==> config.mk <==
export PLATFORM = asap7
export DESIGN_NAME = issue_ctrl
export DESIGN_NICKNAME = d
export VERILOG_FILES = /design/src/rtl/issue_ctrl.sv
export SDC_FILE = /design/constraint.sdc
export NUM_CORES = 1
export LEC_CHECK = 0
export ABC_AREA = 1
export BUFFER_PORTS_ARGS = -buffer_cell BUFx2_ASAP7_75t_R
export CAP_MARGIN = 40
export CORE_ASPECT_RATIO = 0.9
export CORE_MARGIN = 0.5
export CORE_UTILIZATION = 55
export CORNER = WC
export CTS_CLUSTER_SIZE = 25
export DETAILED_ROUTE_END_ITERATION = 7
export GPL_TIMING_DRIVEN = 0
export PLACE_DENSITY = 0.8
export SYNTH_ARGS = -nofsm -noshare
export SYNTH_HDL_FRONTEND = slang
export SYNTH_SLANG_ARGS = --single-unit
==> constraint.sdc <==
# times in ps, capacitances in fF
create_clock -name clk_i -period 1840 [get_ports clk_i]
set_input_delay 368 -clock clk_i [delete_from_list [all_inputs] [get_ports clk_i]]
set_output_delay 368 -clock clk_i [all_outputs]
set_load 3 [all_outputs]
==> src/rtl/issue_ctrl.sv <==
// Decode-to-execute issue controller: single-entry holding stage with a
// register scoreboard for long-latency results, FENCE drain and flush.
module issue_ctrl #(
    parameter int unsigned MAX_PEND    = 4,
    parameter int unsigned STALL_CNT_W = 16
) (
    input  logic                   clk_i,
    input  logic                   rst_i,
    input  logic                   dec_valid_i,
    output logic                   dec_ready_o,
    input  logic [4:0]             rs1_addr_i,
    input  logic [4:0]             rs2_addr_i,
    input  logic [4:0]             rd_addr_i,
    input  logic                   uses_rs1_i,
    input  logic                   uses_rs2_i,
    input  logic                   reg_write_i,
    input  logic                   long_op_i,
    input  logic                   fence_i,
    output logic                   iss_valid_o,
    input  logic                   iss_ready_i,
    output logic [4:0]             iss_rs1_o,
    output logic [4:0]             iss_rs2_o,
    output logic [4:0]             iss_rd_o,
    output logic                   iss_reg_write_o,
    output logic                   iss_long_op_o,
    input  logic                   wb_valid_i,
    input  logic [4:0]             wb_rd_i,
    input  logic                   flush_i,
    output logic [31:0]            busy_o,
    output logic [3:0]             pend_cnt_o,
    output logic [STALL_CNT_W-1:0] stall_cnt_o,
    output logic                   sb_err_o
);

    localparam int unsigned PEND_W = 4;
    localparam int unsigned REG_N  = 32;

    typedef enum logic {
        EMPTY = 1'b0,
        HELD  = 1'b1
    } state_t;

    state_t                 state_q;
    state_t                 state_d;

    logic [4:0]             h_rs1;
    logic [4:0]             h_rs2;
    logic [4:0]             h_rd;
    logic                   h_uses_rs1;
    logic                   h_uses_rs2;
    logic                   h_reg_write;
    logic                   h_long_op;
    logic                   h_fence;

    logic [REG_N-1:0]       busy_q;
    logic [REG_N-1:0]       busy_d;
    logic [PEND_W-1:0]      pend_q;
    logic [PEND_W-1:0]      pend_d;
    logic [STALL_CNT_W-1:0] stall_q;
    logic                   err_q;

    logic                   hazard;
    logic                   fire;
    logic                   accept;
    logic                   issue_set;
    logic                   wb_hit;
    logic                   wb_bad;
    logic                   stall_inc;

    // Hazard check against registered scoreboard state; busy_q[0] is never set.
    always_comb begin
        hazard = 1'b0;
        if (h_uses_rs1 && busy_q[h_rs1]) hazard = 1'b1;
        if (h_uses_rs2 && busy_q[h_rs2]) hazard = 1'b1;
        if (h_reg_write && busy_q[h_rd]) hazard = 1'b1;
        if (h_long_op && h_reg_write && (h_rd != 5'd0) && (pend_q == PEND_W'(MAX_PEND)))
            hazard = 1'b1;
        if (h_fence && (pend_q != '0)) hazard = 1'b1;
    end

    // Next-state and handshake outputs.
    always_comb begin
        state_d     = state_q;
        iss_valid_o = 1'b0;
        dec_ready_o = 1'b0;
        fire        = 1'b0;
        accept      = 1'b0;

        iss_valid_o = !rst_i && (state_q == HELD) && !hazard && !flush_i;
        fire        = iss_valid_o && iss_ready_i;
        dec_ready_o = !rst_i && !flush_i && ((state_q == EMPTY) || fire);
        accept      = dec_valid_i && dec_ready_o;

        case (state_q)
            EMPTY: if (accept) state_d = HELD;
            HELD:  if (fire && !accept) state_d = EMPTY;
            default: state_d = EMPTY;
        endcase
        if (flush_i) state_d = EMPTY;
    end

    // Scoreboard update: issue sets, writeback clears, both may land together.
    always_comb begin
        issue_set = fire && h_long_op && h_reg_write && (h_rd != 5'd0);
        wb_hit    = wb_valid_i && busy_q[wb_rd_i];
        wb_bad    = wb_valid_i && !busy_q[wb_rd_i];
        stall_inc = (state_q == HELD) && hazard && !flush_i;

        busy_d = busy_q;
        if (issue_set) busy_d = busy_d | (REG_N'(1) << h_rd);
        if (wb_hit)    busy_d = busy_d & ~(REG_N'(1) << wb_rd_i);
        busy_d[0] = 1'b0;

        pend_d = pend_q;
        case ({issue_set, wb_hit})
            2'b10:   pend_d = pend_q + PEND_W'(1);
            2'b01:   pend_d = pend_q - PEND_W'(1);
            default: pend_d = pend_q;
        endcase
    end

    always_ff @(posedge clk_i) begin
        if (rst_i) begin
            state_q <= EMPTY;
        end else begin
            state_q <= state_d;
        end
    end

    always_ff @(posedge clk_i) begin
        if (rst_i) begin
            h_rs1       <= '0;
            h_rs2       <= '0;
            h_rd        <= '0;
            h_uses_rs1  <= 1'b0;
            h_uses_rs2  <= 1'b0;
            h_reg_write <= 1'b0;
            h_long_op   <= 1'b0;
            h_fence     <= 1'b0;
        end else if (accept) begin
            h_rs1       <= rs1_addr_i;
            h_rs2       <= rs2_addr_i;
            h_rd        <= rd_addr_i;
            h_uses_rs1  <= uses_rs1_i;
            h_uses_rs2  <= uses_rs2_i;
            h_reg_write <= reg_write_i;
            h_long_op   <= long_op_i;
            h_fence     <= fence_i;
        end
    end

    // Flush leaves the scoreboard alone: outstanding ops still write back.
    always_ff @(posedge clk_i) begin
        if (rst_i) begin
            busy_q  <= '0;
            pend_q  <= '0;
            stall_q <= '0;
            err_q   <= 1'b0;
        end else begin
            busy_q <= busy_d;
            pend_q <= pend_d;
            if (stall_inc && (stall_q != '1)) stall_q <= stall_q + STALL_CNT_W'(1);
            if (wb_bad) err_q <= 1'b1;
        end
    end

    assign iss_rs1_o       = h_rs1;
    assign iss_rs2_o       = h_rs2;
    assign iss_rd_o        = h_rd;
    assign iss_reg_write_o = h_reg_write;
    assign iss_long_op_o   = h_long_op;
    assign busy_o          = busy_q;
    assign pend_cnt_o      = pend_q;
    assign stall_cnt_o     = stall_q;
    assign sb_err_o        = err_q;

endmodule

After elaboration in Yosys (flattened, before gate mapping) --
Index checks and enable logic that the tools add are counted.
Operators by class: add/sub/neg operators 3, magnitude comparators 4, equality and inequality tests 4, shift-type cells 2, muxes and demuxes 19, bitwise logic cells 4, reductions and logical operators 33
Operators with widths (count):
- two-way mux 32 bit | 2
- left shift 1 x 5 -> 32 bit, first input constant | 2
- bitwise AND 32 bit | 1
- inverter 32 bit | 1
- OR 32 bit | 1
- less-than comparator 5 x 6 -> 1 bit, second input constant | 4
- logical AND 1 bit | 23
- binary-select mux 1 bit (select 5 bit) | 4
- adder 16 x 1 -> 16 bit, second input constant | 1
- inequality test 16 bit, second input constant | 1
- two-way mux 1 bit | 11
- one-hot mux 4 bit (2 select lines) | 1
- logical NOT 1 bit | 5
- nonzero test 5 bit | 1
- adder 4 x 1 -> 4 bit, second input constant | 1
- equality test 4 x 3 -> 1 bit, second input constant | 1
- nonzero test 4 bit | 1
- subtractor 4 x 1 -> 4 bit, second input constant | 1
- equality test 2 x 1 -> 1 bit, second input constant | 1
- equality test 2 bit, second input constant | 1
- one-hot mux 1 bit (2 select lines) | 1
- nonzero test 2 bit | 1
- OR reduction 2 bit | 1
- logical OR 1 bit | 1
- inverter 1 bit | 1
Storage, ports and cells: register bits after elaboration 74, input bits 31, output and inout port bits 72, word-level logic and storage cells 83

Depth between registers and ports, before layout --
Gate-level depths: netlist of the first run.
depth after elaboration 19, depth in mapped cells 20, depth with buffers taken out 19

Worst setup path after synthesis of the first run --
OpenSTA, ideal clock, no wires.
path type in2out, start point input rst_i, end point output dec_ready_o, arrival 623.2 ps, required time 1472.0 ps, slack 848.8 ps, stages on the path 8, buffers on the path 3, path through BUFx12f -> NOR2x1 -> AND2x2 -> INVx1 -> NOR3x2 -> OA21x2 -> BUFx12f -> BUFx12f
On the way: word-level cells in the longest chain between the ends 7, elaborated cells between the ends (all ways) 8, classes of those cells reduce/logical (8)
RTL lines:
- start: declaration | RTL line 8 | input logic rst_i,
- logical NOT 1 bit * | RTL line 89, 91
- logical AND 1 bit (3 in a row) | RTL line 89 | iss_valid_o = !rst_i && (state_q == HELD) && !hazard && !flush_i;
- logical AND 1 bit | RTL line 90 | fire = iss_valid_o && iss_ready_i;
- logical OR 1 bit | RTL line 91 | dec_ready_o = !rst_i && !flush_i && ((state_q == EMPTY) || fire);
- logical AND 1 bit * | RTL line 91
- end: declaration | RTL line 10 | output logic dec_ready_o,
Every way passes the cells marked *; elsewhere a longest branch is shown, timed or not.

Worst setup path in the final report of the first run --
Ends and elaborated chain as after synthesis.

==> run summary, run 1 <==
Critical Path RT: 1472 ps
reg2reg start: iss_rd_o[0]
# H-tree levels: 3
most common cell after layout, fill and taps aside: BUFx2
PostCTS Resize Cnt: 0
WHS Endpoint: stall_cnt_o[4]
DR iter-0 viols: 167
root buffer cell: BUFx4
most frequent cells in the layout: BUFx2, AOI21x1, NAND2x1
first-pass GRT wire length: 3777 um
crit path DAT: 674 ps
fin. max-slew vios: 0
Syn. warnings: 1
synthesized area per cell: 0.1143 um2
Inserted Diodes: 0
deepest clock path buffer count: 2
Worst VDD drop: 0.0003574 V
Final Hold Viols: 0
Die X: 15.24 um
Worst Max-Slew Pin Slew: 151.6 ps
max_cap viols: 0
PwrDens: 739.7 nW/um2
Tcrit/Tclk final: 0.5665
Final Core Density: 0.6216
CTS tree: built
crit path launch type: input pin
WHS: 80.40 ps
final design area excluding fillers: 112.0 um2
dpl cells: 1068
fin crit period: 1042 ps
non-filler cells, final: 1083
CP max stage cell: OA21x2
CP endpoint kind: primary output
Post-CTS Setup Inserts: 0
hpwl dp: 1949 um
fin worst setup slack: 797.6 ps
clock skew: 9.270 ps
CP max FO: 10
Worst Hold Depth: 1
DP Worst Slack: 796.9 ps
Layout area overhead: 11.54%
I/O Buffers: 95
clock buffer count from CTS: 9
aggregate global routing overflow: 0
gp weighted congestion: 0.6376
vias in the first global route: 7361
starting density of the core: 0.5573
worst-skew pair later-pin latency: 96 ps
vias per inst: 7.628
Rows: 47
Placed Area: 110.1 um2
Die Ht: 13.82 um
Post-Syn Nets: 911
GRT Total Usage: 0.1443
# DRC: 0
final layout net count: 1017
share of cells above drive strength 1: 0.2720
critical-path cell list: BUFx12f -> NOR2x1 -> AND2x2 -> INVx1 -> NOR3x2 -> OA21x2 -> BUFx12f -> BUFx12f -> BUFx2
synth unique cells: 43
drt pass-1 iters: 4
Antenna Nets Post-Route: 0
status: finished clean
Leak: 1617 nW
Most common cell on crit path: BUFx12f
largest net degree at the start of global routing: 12
Core Region: 180.2 um2
area of the die: 210.7 um2
Clock Sinks: 73
worst min path class: flop to flop
drt total wl: 2474 um
Cell Area, Synth: 100.4 um2
Relative slew margins: 0.5263
I/O Pins: 103
FF-to-FF setup slack: 1154 ps
# setup viols final: 0
CP peak stage delay: 47 ps
Avg WL per Cell: 2.284 um
FF-to-FF End: pend_cnt_o[2]
Gate Count Post-Synth: 879
Worst Hold Launch: stall_cnt_o[4]
Fmax: 959.3 MHz
RSZ-0062 raised after global routing: no
cts-stage hold buffer count: 0
worst setup path class: input pin to primary output
overall power: 82.88 uW
#FFs+latches synth: 73
Worst Reg-to-Reg Cells: 20
Clk pin slew, worst setup/hold paths: 39 ps
Via Count: 8261
setup TNS: 0 ps
sequential area share after synthesis: 0.2119
==> critical path, delay by kind of cell <==
| family | cells | cell delay [ps] |
|---|---|---|
| compound gates | 1 | 47 |
| buf+inv | 5 | 154 |
| simple gates | 3 | 101 |
==> cell usage after synthesis (all sizes together) <==
master | count | area [um2]
AOI21 | 96 | 11.20
AND4 | 3 | 0.3062
AO22 | 1 | 0.1312
AOI22 | 4 | 0.5832
AND5 | 31 | 3.616
AO21 | 67 | 5.861
OR4 | 10 | 1.021
OA21 | 10 | 1.021
NAND2 | 99 | 8.894
OAI21 | 83 | 9.681
AND2 | 21 | 1.954
BUF | 71 | 9.360
NOR3 | 3 | 0.6124
FA | 1 | 0.2041
AND3 | 61 | 5.365
NOR2 | 75 | 6.911
DFFHQN | 73 | 21.29
AOI211 | 5 | 0.8748
NAND3 | 24 | 3.980
INV | 131 | 6.561
AOI221 | 1 | 0.2041
TIELO | 1 | 0.04374
OR3 | 5 | 0.4374
XNOR2 | 1 | 0.1604
OR2 | 2 | 0.1750
==> cell type report <==
class / instances / area [um2]
Buffer: 71 / 9.360
Clock buffer: 15 / 1.925
Fill cell: 1024 / 68.19
Timing Repair Buffer: 95 / 6.926
Tie cell: 1 / 0.04374
Sequential cell: 73 / 21.29
Inverter: 131 / 6.561
Multi-Input combinational cell: 603 / 63.19
Tap cell: 94 / 2.741
==> registers in the layout, indices dropped and copies added, names as in the netlist <==
| register | cells |
|---|---|
| iss_rs2_o | 5 |
| pend_cnt_o | 4 |
| busy_o | 31 |
| state_q | 1 |
| iss_long_op_o | 1 |
| h_uses_rs2 | 1 |
| iss_rs1_o | 5 |
| iss_reg_write_o | 1 |
| h_fence | 1 |
| h_uses_rs1 | 1 |
| stall_cnt_o | 16 |
| iss_rd_o | 5 |
| sb_err_o | 1 |
==> layer usage <==
layer	GRT usage	wire (um)
M2	0.3413	869
M3	0.2854	1200
M4	0.03774	329
M5	0.03743	74
M6	0	0
M7	0	0
==> worst max path at each step <==
stage          slack [ps]          from  cells after the start     endpoint
2_1_floorplan         849         rst_i                      8  dec_ready_o
5_1_grt               784  iss_rs1_o[0]                     15  dec_ready_o
6_report              798         rst_i                      9  dec_ready_o
3_5_place_dp          797         rst_i                      9  dec_ready_o
3_3_place_gp          801         rst_i                      9  dec_ready_o
4_1_cts               797         rst_i                      9  dec_ready_o
==> power by group <==
group,switching (mW),leakage [nW],internal [mW]
Combinational,0.00956,1400,0.00596
Clock,0.0126,34.7,0.0151
Sequential,0.000439,185,0.0375
Total,0.0226,1620,0.0586
==> cells by family after synthesis <==
family          after synthesis  share of synthesized area
fa+ha+maj                     1                   0.002032
simple gates                334                     0.3313
compound gates              267                     0.2942
buf+inv                     202                     0.1585
flops                        73                     0.2119
other cells                   1                  0.0004355
xor+xnor                      1                   0.001597
(Power assumes the default switching activity.)
==> run 2: changes to the inputs <==
- ABC_AREA: 1 -> 0
- CORE_UTILIZATION: 55 -> 52
- PLACE_DENSITY: 0.8 -> 0.81
- clock period: 1840 -> 930 ps (I/O delays scaled with it)
==> run 2 against run 1 <==
Sequential power increased by 100%. Hold slack gained 6.4 ps. Register-to-register slack lost 970 ps. Global-route usage decreased by 0.48 points. Sequential share of layout area grew 4.6 points. Critical path depth increased by 3. Combinational power is 130% higher. Wire length down 18%. Critical path type is now flop to primary output. Setup slack lost 770 ps. Core utilization down 1.9 points.
==> run summary, run 2 <==
share of cells above drive strength 1: 0.4533
Relative slew margins: 0.6564
largest net degree at the start of global routing: 14
Placed Area: 88.25 um2
Worst VDD drop: 0.0008539 V
I/O Pins: 103
# DRC: 0
final design area excluding fillers: 90.31 um2
Critical Path Source: iss_rd_o[1]
clock skew: 7.531 ps
Critical Path RT: 744 ps
gp weighted congestion: 0.6237
synthesized area per cell: 0.1180 um2
final layout net count: 808
most common cell after layout, fill and taps aside: BUFx2
top post-synthesis cells by count: INVx1, OA211x2, NAND2x1, DFFHQNx1
Most common cell on crit path: AO32x1
worst setup path class: flop to primary output
vias in the first global route: 6077
Via Count: 6834
Syn. warnings: 1
CP peak stage delay: 85 ps
Post-Syn Nets: 698
drt pass-1 iters: 4
Core Region: 149.8 um2
Inserted Diodes: 0
Layout area overhead: 14.89%
crit path launch type: flop
ys flop type: DFFHQNx1
deepest clock path buffer count: 2
FF-to-FF End: pend_cnt_o[1]
fin. max-slew vios: 0
M4 usage: 0.03403
Global Route M3 Usage: 0.2666
M2 GRT Util: 0.3421
cell taking the most area after synthesis: DFFHQNx1
aggregate global routing overflow: 0
most frequent cells in the layout: BUFx2, INVx1, OA211x2
PwrDens: 1885 nW/um2
synth top area cells: DFFHQNx1, OA211x2, NAND2x1, BUFx6f, INVx1
Clk pin slew, worst setup/hold paths: 39 ps
GR peak layer: M2
RSZ-0062 raised after global routing: no
Tcrit/Tclk final: 0.9679
critical-path cell list: BUFx6f -> BUFx12f -> NAND2x2 -> NOR2x1 -> OR4x1 -> AO32x1 -> AO32x1 -> OR5x1 -> AND2x2 -> OR3x1 -> INVx1 -> BUFx2
clock buffer count from CTS: 9
CP endpoint: dec_ready_o
Die X: 13.96 um
Die Ht: 12.66 um
FF-to-FF setup slack: 180 ps
top-area cell type share of the netlist area: 0.2708
DR iter-0 viols: 161
area of the die: 176.8 um2
CTS tree: built
worst-skew pair later-pin latency: 96 ps
#FFs+latches synth: 73
WHS: 86.79 ps
cts-stage hold buffer count: 0
Cell Area, Synth: 78.60 um2
drt total wl: 2040 um
CP Buf/Inv Count: 4
Leak: 1363 nW
root buffer cell: BUFx4
status: finished clean
CP top delay family: simple AND/OR/NAND/NOR gates
setup TNS: 0 ps
crit path DAT: 714 ps
first-pass GRT wire length: 3097 um
# setup viols final: 0
register area: 21.30 um2
synth unique cells: 43
Clock Sinks: 73
overall power: 170.3 uW
CP max FO: 10
hpwl dp: 1588 um
Fmax: 1111 MHz
CP endpoint kind: primary output
ys async rst share: 0
Gate Count Post-Synth: 666
multi-input logic area: 45.31 um2
vias per inst: 7.882
starting density of the core: 0.5246
Avg WL per Cell: 2.353 um
# H-tree levels: 3
Rows: 43
Worst Reg-to-Reg Cells: 13
CP max stage cell: DFFHQNx1
GRT Total Usage: 0.1395
max_cap viols: 0
fin crit period: 900.2 ps
max reg flops: 31
worst min path class: flop to flop
Final Hold Viols: 0
I/O Buffers: 98
Worst Max-Slew Pin Slew: 109.9 ps
Antenna Nets Post-Route: 0
Levels on crit path: 12
Fillers: 819
reg2reg start: iss_rd_o[1]
sequential area share after synthesis: 0.2708
==> run 2: cell count changes after synthesis, sizes merged, moves of 23 or more <==
cell / change
OAI21: -81
OA211: +80
AOI21: -70
NOR2: -60
INV: -44
AO21: -40
OR3: +32
AND3: -29
AND5: -29
NAND3: -23
==> run 2: where the power goes <==
part	switching, mW	leakage (nW)	internal (mW)
sequential	0.00141	187	0.0750
combinational	0.0196	1140	0.0184
clock	0.0288	33.4	0.0257
==> run 2: metal layers <==
metal	wire length (um)	up-vias
M1	-	2519
M5	60	2
M6	0	0
M7	0	-
M2	710	3551
M3	948	676
M4	320	86
==> run 2: stage by stage <==
step	utilization	cells	setup slack (ps)
after floorplan	-	666	171.7
after detailed placement	0.5890	850	122.3
after global placement	0.5890	850	127.1
after global routing	0.6027	867	10.74
after CTS	0.6016	866	13.97
final	0.6027	867	29.84
==> run 2: final cells by class <==
cell class | instances | share of cell area
buffer | 73 | 0.08912
sequential | 73 | 0.2359
multi-input combinational | 432 | 0.5018
tap | 86 | 0.02777
timing repair buffer | 99 | 0.08072
tie | 1 | 0.0004843
clock inverter | 5 | 0.004682
inverter | 87 | 0.04327
clock buffer | 11 | 0.01631
==> run 2: repair_timing <==
item	in CTS	in global routing
setup buffers	0	1
setup endpoints to repair	0	1
gates resized for setup	0	1
==> run 2: cells by family (layout without fill, tap and decap cells) <==
kind of cell	Yosys count	after routing	share of synthesized area
xor+xnor	5	5	0.01020
buf+inv	160	275	0.1521
simple gates	241	241	0.2823
flops	73	73	0.2708
compound gates	185	185	0.2814
other cells	1	1	0.0005565
fa+ha+maj	1	1	0.002597
==> run 2: worst min path at each step <==
| stage | startpoint | to | slack (ps) | cells past startpoint |
|---|---|---|---|---|
| 3_5_place_dp | stall_cnt_o[15] | stall_cnt_o[15] | 87 | 1 |
| 6_report | stall_cnt_o[15] | stall_cnt_o[15] | 87 | 1 |
| 5_1_grt | stall_cnt_o[15] | stall_cnt_o[15] | 90 | 1 |
| 3_3_place_gp | stall_cnt_o[15] | stall_cnt_o[15] | 83 | 1 |
| 2_1_floorplan | stall_cnt_o[15] | stall_cnt_o[15] | 80 | 1 |
| 4_1_cts | busy_o[2] | busy_o[2] | 88 | 1 |
